## config.mk

```make
export PLATFORM = ihp-sg13g2
export DESIGN_NAME = scr_port_arbiter
export DESIGN_NICKNAME = d
export VERILOG_FILES = /design/src/rtl/scr_port_arbiter.sv
export SDC_FILE = /design/constraint.sdc
export NUM_CORES = 1
export LEC_CHECK = 0
export ABC_AREA = 1
export BUFFER_PORTS_ARGS = -buffer_cell sg13g2_buf_4
export CAP_MARGIN = 25
export CELL_PAD_IN_SITES_DETAIL_PLACEMENT = 1
export CELL_PAD_IN_SITES_GLOBAL_PLACEMENT = 1
export CORE_MARGIN = 25
export CORE_UTILIZATION = 34
export DETAILED_ROUTE_END_ITERATION = 12
export GPL_ROUTABILITY_DRIVEN = 1
export PLACE_DENSITY = 0.89
export SYNTH_ARGS = -nofsm -noshare
export SYNTH_HDL_FRONTEND = slang
export SYNTH_SLANG_ARGS = --single-unit
```

## constraint.sdc

```tcl
create_clock -name clk -period 1.3 [get_ports clk]
set_clock_uncertainty 0.05 [all_clocks]
set_input_delay 0.13 -clock clk [delete_from_list [all_inputs] [get_ports clk]]
set_output_delay 0.13 -clock clk [all_outputs]
set_load 0.01 [all_outputs]
```

## src/rtl/scr_port_arbiter.sv

```systemverilog
// scr_port_arbiter: single-port screen RAM arbiter for display reads, command writes and host accesses.
// Build option SCR_ARB_ROUND_ROBIN_EN: round-robin cmd/host arbitration (default: cmd beats host).
module scr_port_arbiter #(
   parameter int         ADDR_W        = 16,
   parameter int         RAM_LAT       = 1,
   parameter logic [3:0] HOST_MAX_WAIT = 4'd15
) (
   input  logic              clk,
   input  logic              rst,
   input  logic              disp_req,
   input  logic [ADDR_W-1:0] disp_addr,
   output logic              disp_gnt,
   output logic              disp_rvalid,
   input  logic              cmd_req,
   input  logic [ADDR_W-1:0] cmd_addr,
   input  logic [7:0]        cmd_wdata,
   output logic              cmd_gnt,
   input  logic              host_req,
   input  logic              host_we,
   input  logic [ADDR_W-1:0] host_addr,
   input  logic [7:0]        host_wdata,
   output logic              host_gnt,
   output logic              host_rvalid,
   output logic [7:0]        rdata,
   output logic [ADDR_W-1:0] ram_addr,
   output logic [7:0]        ram_data,
   output logic              ram_wren,
   input  logic [7:0]        ram_q,
   output logic              busy
);
   logic [3:0]       wait_cnt;
   logic [RAM_LAT:0] tag_disp, tag_host;
   logic             host_starved, host_pick;
`ifdef SCR_ARB_ROUND_ROBIN_EN
   logic rr_host;
   assign host_pick = host_req && (!cmd_req || rr_host);
   always_ff @(posedge clk or negedge rst)
      if (!rst) rr_host <= 1'b0;
      else if (cmd_gnt || host_gnt) rr_host <= cmd_gnt;
`else
   assign host_pick = host_req && !cmd_req;
`endif
   assign host_starved = host_req && (wait_cnt == HOST_MAX_WAIT);
   // grants are gated by rst so they read 0 throughout reset
   assign disp_gnt = rst && disp_req && !host_starved;
   assign host_gnt = rst && host_req && (host_starved || (!disp_req && host_pick));
   assign cmd_gnt  = rst && cmd_req && !disp_req && !host_starved && !host_pick;
   always_ff @(posedge clk or negedge rst)
      if (!rst) begin
         wait_cnt <= 4'd0;
         tag_disp <= '0;
         tag_host <= '0;
         ram_addr <= '0;
         ram_data <= 8'h00;
         ram_wren <= 1'b0;
      end else begin
         wait_cnt <= (host_req && !host_gnt) ? wait_cnt + {3'b000, wait_cnt != HOST_MAX_WAIT} : 4'd0;
         tag_disp <= {tag_disp[RAM_LAT-1:0], disp_gnt};
         tag_host <= {tag_host[RAM_LAT-1:0], host_gnt && !host_we};
         ram_addr <= disp_gnt ? disp_addr : cmd_gnt ? cmd_addr : host_gnt ? host_addr : ram_addr;
         ram_data <= cmd_gnt ? cmd_wdata : host_gnt ? host_wdata : ram_data;
         ram_wren <= cmd_gnt || (host_gnt && host_we);
      end
   assign disp_rvalid = tag_disp[RAM_LAT];
   assign host_rvalid = tag_host[RAM_LAT];
   assign busy        = |{tag_disp, tag_host};
   assign rdata       = (disp_rvalid || host_rvalid) ? ram_q : 8'h00;
endmodule

```

### Word-level counts from Yosys, hierarchy flattened

Cells that the tools add are included.

* add/sub/neg operators: 1
* equal/unequal tests: 2
* multiplexer cells: 7
* reductions and logical operators: 26

Operator list (number)
* $mux 16: 3
* $mux 8: 3
* $logic_and 1x1->1: 14
* $logic_not 1->1: 6
* $add 4x1->4: 1
* $eq 4x4->1 const B: 1
* $mux 4: 1
* $ne 4x4->1 const B: 1
* $reduce_or 4->1: 1
* $logic_or 1x1->1: 3
* $reduce_bool 3->1: 1
* $reduce_bool 2->1: 1

* register bits: 33
* input port bits: 78
* output and inout bits: 39
* logic and storage cells: 42

### Longest topological paths before layout

Gate-level depths: netlist (run 1).

* depth after elaboration: 8
* mapped depth: 12
* mapped depth without buffers: 9

### Worst setup path after synthesis (run 1)

OpenSTA, ideal clock, no wires.

* kind: flip-flop to flip-flop
* start point: register wait_cnt[1]
* end point: register ram_addr[0]
* setup time: 120 ps
* arrival: 964 ps
* data required time: 1130 ps
* setup slack: 167 ps
* cell stages (with the launch flop): 13
* buffers on the path: 4
* period minus slack after synthesis: 1133 ps
* cell sequence: dfrbpq_1 > nand2_2 > nor2b_2 > nand3_1 > buf_4 > nand2_2 > buf_8 > nand3_1 > buf_4 > buf_8 > nand2_1 > nor2_1 > nor2b_1

* word-level cells in the longest chain between the ends: 7
* elaborated cells between the ends (all ways): 11
* classes of those cells: eq/ne (1); mux (2); reduce/logical (8)

RTL lines
* start: declaration: RTL line 31 `logic [3:0] wait_cnt;`
* start signal: assignment: RTL line 57 `wait_cnt <= (host_req && !host_gnt) ? wait_cnt + {3'b000, wait_cnt != HOST_MAX_WAIT} : 4'd0;`
* $eq 4x4->1 *: RTL line 43 `assign host_starved = host_req && (wait_cnt == HOST_MAX_WAIT);`
* $logic_and 1x1->1 *: RTL line 43
* $logic_not 1->1: RTL line 45, 47
* $logic_and 1x1->1 (2 in a row): RTL line 47 `assign cmd_gnt = rst && cmd_req && !disp_req && !host_starved && !host_pick;`
* $mux 16 (2 in a row): RTL line 60 `ram_addr <= disp_gnt ? disp_addr : cmd_gnt ? cmd_addr : host_gnt ? host_addr : ram_addr;`
* end signal: assignment: RTL line 60
* end: declaration: RTL line 25 `output logic [ADDR_W-1:0] ram_addr,`

Mark *: on every way between the ends. The rest lies on a longest branch, timed or not.
A chain may end at the register's enable or synchronous reset.

### Worst setup path after layout (run 1)

* start point: register wait_cnt[0]
* end point: register ram_addr[14]

Same word-level chain as after synthesis.

==> metrics.txt, run 1 <==
status complete, but fails checks; failing checks setup timing; worst-skew pair later-pin latency ~0.22 ns; Synth Net Count between 300 and 400; core region area approximately 11000 um2; Post-Syn Area between 3000 and 4000 um2; final worst path period need 1.325 ns; Syn Area/Cell between 10 and 15 um2; first-pass GRT wire length between 15000 and 20000 um; Tightest Pin Transition about 0.22 ns; CP Cell Sequence nand2_2, nor2b_2, nand3_1, buf_2, nand2b_2, nand3_1, buf_4, nand2_2, nor2_2, nor2b_1; setup ws final -0.02529 ns; Overflow after GRT 0; total track usage 6.983%; mux cell area share after synthesis 0%; R2R depth 10; post-synthesis simple-gate area fraction between 40% and 50%; Compound-Gate Fraction of Synth Area 2.466%; WP data arrival between 1 and 1.5 ns; clk sink count 33; antenna fix cells 0; DRT Pass-1 Iters 4; xor/xnor share of the synthesized area 0%; worst setup path category flip-flop to flip-flop; Fillers a little under 800; die height about 160 um; max-fanout violation count 0; Critical Path End Type flip-flop; TNS Setup -0.05985 ns; DP Wirelength ~11000 um; Peak VDD IR around 0.011 V; Worst Setup Slack post-DPL -0.003012 ns; die footprint about 24000 um2; Int Pwr 0.002230 W; vias in the first global route roughly 2500; Initial Utilization ~36%; Final GP Congestion between 0.5 and 0.6; Worst Hold Class primary input to flip-flop; RSZ-0062 raised after global routing yes; CTS max path bufs 2; share of cells above drive strength 1 between 30% and 40%; routed len/inst around 29 um; Hold Vio Cnt, Final 0; DRC viols 0; Reg area 1622 um2; DR vias 2403; power share of the clock group between 10% and 20%; largest family of logic cells by synthesized area simple AND/OR/NAND/NOR gates; FF+latch count, synth 33; fmax 754.6 MHz; slowest stage delay, CP between 0.2 and 0.25 ns; max cap viols 0; CP max FO 8; Post-DRT Antenna Nets 0; Crit-path slowest cell dfrbpq_2; share of power burned in registers around 56%; Clk pin slew, worst setup/hold paths ~0.040 ns; Pwr per Cell Area ~460 nW/um2; final setup fails 4; Slew Viols, Final 0; Comb pwr share approximately a quarter; CTS tree built; Clock Root Buffer buf_4; vias per std cell ~5.1; Most used DFF post-synth dfrbpq_1; sw frac roughly a fifth; well tap count 0; # rows 27; largest net degree at the start of global routing 9; drt first-iter violations 123; Psw 0.0005911 W; IO Pins around 120; nets@finish approximately 540; Leak 287.2 nW; area occupied by multi-input gates 1865 um2; post-synth cell types 22; CP required about 1.3 ns; CP startpoint kind flip-flop; initial antenna violation count 0; number of port buffers ~120; fin crit share 101.9%; die span in x ~160 um; most common cell after layout, fill and taps aside buf_4; commonest cells after routing, fill and taps aside buf_4 (126), nand2_1 (66), nor2b_1 (44), inv_1 (43); hold depth 3; sequential area share after synthesis ~42%; CTS Buf Count 9; YS warnings 1; Slew Limit Headroom between 90% and 100%; Area growth syn-to-layout 60.64%; WL final 13420 um; Cells after Synth approximately 300; H-tree depth 3
[per-stage QoR]
step,hold WS (ns),instances,utilization (%),cell area [um2],power (W)
2_1_floorplan,0.1359,299,-,3827,0.001850
3_3_place_gp,0.1473,430,52.15,5621,0.002245
3_5_place_dp,0.1509,430,52.15,5621,0.002269
4_1_cts,0.03529,450,54.26,5848,0.002807
5_1_grt,0.02668,470,57.04,6147,0.002968
6_report,0.04498,470,57.04,6147,0.002822
[repair_timing]
| action | in CTS | in global routing |
|---|---|---|
| gates resized for setup | 7 | 36 |
| endpoints found under the hold margin | 1 | 0 |
| hold buffers | 1 | 0 |
| setup endpoints to repair | 6 | 26 |
| pin swaps | 2 | 6 |
| setup buffers | 3 | 20 |
| cloned | 0 | 0 |
[worst paths after layout]
check	slack [ns]	start	end
worst max register to register	-0.03	wait_cnt[0]	ram_addr[14]
worst min register to register	0.16	tag_disp[0]	tag_disp[1]
worst min-delay path	0.04	cmd_wdata[2]	ram_data[2]
worst max-delay path	-0.03	wait_cnt[0]	ram_addr[14]
max in group asynchronous	0.47	rst	ram_addr[10]
min in group asynchronous	0.06	rst	ram_addr[8]
[registers in the layout (all words and copies together) (netlist names)]
| name | count |
|---|---|
| ram_addr | 16 |
| ram_data | 8 |
| ram_wren | 1 |
| tag_disp | 2 |
| tag_host | 2 |
| wait_cnt | 4 |
[layer usage]
metal   global-route usage [%]  wire length, um  vias up
Metal5                       0                0        -
Metal4                       0              259        0
Metal3                   9.634             5120       33
Metal2                   19.47             8038     1108
Metal1                       -                -     1262
[logic make-up (layout without fill, tap and decap cells)]
family,Yosys count,count (layout)
AND/OR/NAND/NOR,204,204
flip-flops,33,33
AO/OA/AOI/OAI,10,10
buffers and inverters,52,223
[critical path: cells and delay by family, from the launching register on]
kind                   cells  cell delay [ns]
flip-flops                 1             0.21
buffers and inverters      2             0.27
AND/OR/NAND/NOR            8             0.68
[cells in the mapped netlist, types with 2 or more instances]
library cell  instances  share of area (%)
nand2_1              73                 14
nor2b_1              44                 10
inv_1                36                5.1
nor2_1               34                6.4
dfrbpq_1             33                 42
nand3_1              18                4.3
nand2b_2             11                4.2
nor3_1               11                2.6
a21oi_1               8                1.9
nand2b_1              8                1.9
buf_1                 5               0.95
buf_2                 4               0.95
buf_8                 3                1.8
buf_4                 2               0.76
nand2_2               2               0.57
[area by class of cell]
cell class,instances,share of cell area (%)
multi-input combinational,214,30.34
inverter,38,3.660
clock inverter,7,0.6198
timing repair buffer,169,36.87
clock buffer,9,2.125
sequential,33,26.39
[power by group through the flow]
stage               registers [W]  logic (W)  clock network [W]
global route              0.00159   0.000785           0.000597
finish                    0.00157   0.000720           0.000529
detailed placement        0.00158   0.000684                  0
CTS                       0.00157   0.000691           0.000544
global placement          0.00158   0.000665                  0
floorplan                 0.00160   0.000254                  0
Note: power is estimated with default switching activity, not from simulation.
==> run 2: changes to the inputs <==
--- a/config.mk
+++ b/config.mk
@@ -15,6 +15,7 @@
 export DETAILED_ROUTE_END_ITERATION = 12
 export GPL_ROUTABILITY_DRIVEN = 1
 export PLACE_DENSITY = 0.89
+export SETUP_SLACK_MARGIN = 0.05
 export SYNTH_ARGS = -nofsm -noshare
 export SYNTH_HDL_FRONTEND = slang
 export SYNTH_SLANG_ARGS = --single-unit
==> metrics.txt, run 2 (synthesis gave the netlist of run 1 again) <==
WL Metal3 5144 um; vias in the first global route 2460; Tot Pwr approximately 0.0028 W; H-tree depth 3; largest registers ram_addr: 16 flops, ram_data: 8 flops, wait_cnt: 4 flops; DR vias ~2400; TNS Setup -0.7756 ns; RSZ-0062 raised after global routing yes; routed wl Metal4 265 um; fin crit share 106.0%; Biggest register ram_addr; Clock Root Buffer buf_4; crit path capture ram_addr[14]; failing checks setup timing; Peak VDD IR ~0.0044 V; Pwr per Cell Area 454.9 nW/um2; CP max FO 8; max cap viols 0; well tap count 0; CP startpoint kind flip-flop; Post-DRT Antenna Nets 0; commonest cells after routing, fill and taps aside buf_4 (127), nand2_1 (66), inv_1 (42), nor2b_1 (41), buf_1 (38); Overflow after GRT 0; worst setup path category flip-flop to flip-flop; max-fanout violation count 0; Tightest Pin Transition between 0.2 and 0.25 ns; DRC viols 0; nets@finish about 550; most common cell after layout, fill and taps aside buf_4; final setup fails 21; core region area 10780 um2; die span in x 156.1 um; WP data arrival approximately 1.4 ns; share of cells above drive strength 1 between 30% and 40%; routed len/inst between 20 and 30 um; reg-to-reg setup timing slack -0.08 ns; final worst path period need ~1.4 ns; first-pass GRT wire length 18190 um; worst hold start cmd_wdata[2]; die footprint ~24000 um2; Worst Hold Class primary input to flip-flop; CP required ~1.3 ns; Critical Path Start wait_cnt[1]; setup ws final -0.07784 ns; WL final between 10000 and 15000 um; Leak about 280 nW; IO Pins approximately 120; final core utilization between 50% and 60%; Fillers between 700 and 800; Slew Viols, Final 0; max FFs per register 16; antenna fix cells 0; Metal2 Routed Length around 8000 um; r2r startpoint wait_cnt[1]; CTS Buf Count 9; vias per std cell slightly above 5; drt first-iter violations 118; CTS tree built; fmax between 700 and 800 MHz; Final GP Congestion 0.5672; R2R depth 10; worst-skew pair later-pin latency 0.22 ns; clk sink count 33; Hold Vio Cnt, Final 0; Area growth syn-to-layout 63.16%; Slew Limit Headroom about nine tenths; Worst Hold Slack 0.04801 ns; Clk pin slew, worst setup/hold paths about 0.040 ns; Initial Utilization between 30% and 40%; CTS max path bufs 2; total track usage between 6 and 7%; number of port buffers between 100 and 150; largest net degree at the start of global routing 9; die height between 150 and 200 um; DRT Pass-1 Iters 4; Critical Path End Type flip-flop; status complete, but fails checks; Crit Reg-Reg Endpoint ram_addr[14]; DP Wirelength 10670 um; # rows 27; initial antenna violation count 0
## run 2: cell types whose count changed in the layout (fill, tap and decap cells not counted), moves of 2 or more
cell	before	now
nor2b_2	1	4
buf_1	31	38
nor2b_1	44	41
buf_2	10	6
buf_8	10	12
## run 2: worst min-delay path by stage
stage | endpoint | slack (ns) | cells past startpoint
after detailed placement | tag_host[1] | 0.15 | 0
after global placement | tag_host[1] | 0.15 | 0
after global routing | ram_data[2] | 0.03 | 3
final | ram_data[2] | 0.05 | 3
after floorplan | tag_host[0] | 0.14 | 1
after CTS | ram_data[2] | 0.04 | 3
## run 2: final cells by class
| type | count | area, um2 | area share, % |
|---|---|---|---|
| repair buffers | 175 | 2342 | 37.52 |
| multi-input cells | 214 | 1872 | 29.99 |
| flip-flops and latches | 33 | 1622 | 25.98 |
| inverters | 38 | 237.7 | 3.807 |
| clock buffers | 9 | 130.6 | 2.092 |
| clock inverters | 7 | 38.10 | 0.6103 |
## run 2: report_power, final
group | switching [W] | internal (W) | total, W
combinational | 0.000282 | 0.000447 | 0.000730
clock | 0.000268 | 0.000270 | 0.000537
sequential | 0.0000528 | 0.00152 | 0.00157
total | 0.000603 | 0.00224 | 0.00284
## run 2: critical path: stages (launching register included)
cell and delay [ns]:
dfrbpq_2 0.21, nand2_2 0.06, nor2b_2 0.09, nand3_1 0.16, buf_2 0.13, nand2_2 0.07
nand3_1 0.17, buf_4 0.15, nand2_1 0.04, nor2_1 0.04, nor2b_1 0.07
## run 2: per-stage QoR
step	cells	cell area, um2	worst slack [ns]
floorplan	299	3827	0.1666
global placement	430	5621	0.08026
detailed placement	430	5621	-0.003012
CTS	450	5862	0.01852
global route	476	6243	-0.1473
finish	476	6243	-0.07784
## run 2: layer usage
layer	up-vias	part of all wire (%)	GRT usage [%]
Metal1	1276	-	-
Metal2	1132	60	19.45
Metal3	39	38	9.648
Metal4	0	2.0	0
Metal5	-	0	0
## run 2: timing repair
action | 4_1_cts | 5_1_grt
hold buffers | 1 | 0
setup buffers | 3 | 26
gates resized for setup | 12 | 38
pin swaps | 2 | 5
endpoints found under the setup margin | 22 | 26
endpoints found under the hold margin | 1 | 0
==> run 3: changes to the inputs <==
--- a/config.mk
+++ b/config.mk
@@ -16,6 +16,7 @@
 export GPL_ROUTABILITY_DRIVEN = 1
 export PLACE_DENSITY = 0.89
 export SETUP_SLACK_MARGIN = 0.05
+export SKIP_LAST_GASP = 1
 export SYNTH_ARGS = -nofsm -noshare
 export SYNTH_HDL_FRONTEND = slang
 export SYNTH_SLANG_ARGS = --single-unit
==> metrics.txt, run 3 (synthesis gave the netlist of run 1 again) <==
fmax around 730 MHz; DR vias 2433; Worst Hold Slack between 0.04 and 0.05 ns; largest registers ram_addr: 16 flops, ram_data: 8 flops, wait_cnt: 4 flops; final instance area 6218 um2; final worst path period need between 1 and 1.5 ns; drt first-iter violations 160; IO Pins approximately 120; commonest cells after routing, fill and taps aside buf_4 (128), nand2_1 (66), inv_1 (43), nor2b_1 (42), buf_1 (38); total track usage 6.983%; antenna fix cells 0; RSZ-0062 raised after global routing yes; H-tree depth 3; Pwr per Cell Area approximately 460 nW/um2; max FFs per register 16; worst setup path category flip-flop to flip-flop; Clock Root Buffer buf_4; initial antenna violation count 0; setup ws final -0.07830 ns; Psw 0.0005997 W; most common cell after layout, fill and taps aside buf_4; Hold Vio Cnt, Final 0; worst-skew pair later-pin latency roughly 0.23 ns; Critical Path End Type flip-flop; core region area 10780 um2; share of cells above drive strength 1 37.18%; vias per std cell a little over 5; largest net degree at the start of global routing 9; r2r startpoint wait_cnt[1]; share of power burned in registers 55.5%; WL final 13470 um; CTS tree built; Worst Hold Class primary input to async pin; number of port buffers 116; Comb pwr share 25.6%; die span in x 156.1 um; Slew Viols, Final 0; DRT Pass-1 Iters 4; power share of the clock group a little under a fifth; Overflow after GRT 0; CP required ~1.3 ns; max-fanout violation count 0; die height roughly 160 um; CP max FO 8; Worst Setup Slack post-DPL -0.003012 ns; Biggest register ram_addr; nets@finish around 550; vias in the first global route approximately 2500; CTS max path bufs 2; failing checks setup timing; Post-DRT Antenna Nets 0; Area growth syn-to-layout 62.49%; Tightest Pin Transition approximately 0.22 ns; Slew Limit Headroom 91.26%; sw frac between 20% and 30%; Initial Utilization ~36%; Int Pwr ~0.0022 W; final setup fails 19; Leak approximately 280 nW; first-pass GRT wire length 18190 um; CTS Buf Count 9; # rows 27; die footprint between 20000 and 25000 um2; Clk pin slew, worst setup/hold paths 0.05 ns; DRC viols 0; well tap count 0; status complete, but fails checks; routed len/inst around 28 um; Crit Reg-Reg Endpoint ram_addr[14]; max cap viols 0; Peak VDD IR 0.006494 V; DP Wirelength between 10000 and 15000 um; clk sink count 33; R2R depth 10; TNS Setup -0.6839 ns; area post-placement around 5600 um2; CP startpoint kind flip-flop; fin crit share 106.0%; WP data arrival around 1.4 ns; reg-to-reg setup timing slack -0.08 ns; Final GP Congestion between 0.5 and 0.6
run 3: cell count changes in the layout (fill, tap and decap cells not counted):
cell	change
nor2b_2	-1
inv_8	-1
buf_8	-1
nor2b_1	+1
buf_4	+1
inv_1	+1
run 3: cell type report:
class | count | area [um2]
fill | 783 | 4560
inverter | 38 | 225.0
timing repair buffer | 175 | 2333
clock buffer | 9 | 130.6
clock inverter | 7 | 38.10
multi-input combinational | 214 | 1869
sequential | 33 | 1622
run 3: how the worst max path moves through the flow:
stage                           start      endpoint  depth (start not counted)
after global routing      wait_cnt[1]   ram_addr[4]                         10
after global placement    wait_cnt[1]   ram_addr[7]                          9
after floorplan           wait_cnt[1]   ram_addr[0]                         12
final                     wait_cnt[1]  ram_addr[14]                         10
after detailed placement  wait_cnt[1]   ram_addr[8]                         10
after CTS                 wait_cnt[1]   ram_addr[1]                         12
run 3: repair_timing:
| action | in CTS | in global routing |
|---|---|---|
| hold endpoints to repair | 1 | 0 |
| pin swaps | 2 | 5 |
| hold buffers | 1 | 0 |
| gates resized for setup | 12 | 33 |
| setup buffers | 3 | 26 |
| setup endpoints to repair | 22 | 26 |
run 3: metrics by stage:
| step | util, % | std cells | total power, W |
|---|---|---|---|
| finish | 57.69 | 476 | 0.002835 |
| global route | 57.69 | 476 | 0.002978 |
| CTS | 54.39 | 450 | 0.002811 |
| detailed placement | 52.15 | 430 | 0.002269 |
| global placement | 52.15 | 430 | 0.002245 |
| floorplan | - | 299 | 0.001850 |
run 3: critical path, stage by stage (launching register included):
cell      delay [ns]
dfrbpq_2        0.21
nand2_2         0.06
nor2b_2         0.08
nand3_1         0.15
buf_2           0.13
nand2_2         0.08
nand3_1         0.18
buf_4           0.15
nand2_1         0.04
nor2_1          0.04
nor2b_1         0.08
run 3: power groups by stage:
stage          clock, W  sequential (W)  combinational (W)
2_1_floorplan         0         0.00160           0.000254
3_3_place_gp          0         0.00158           0.000665
3_5_place_dp          0         0.00158           0.000684
4_1_cts        0.000544         0.00157           0.000693
5_1_grt        0.000601         0.00159           0.000791
6_report       0.000536         0.00157           0.000725
run 3: per-layer routing:
layer | up-vias | routed length (um) | track usage [%]
Metal2 | 1125 | 8047 | 19.45
Metal3 | 28 | 5248 | 9.648
Metal4 | 4 | 159 | 0
Metal5 | - | 10 | 0
Metal1 | 1276 | - | -
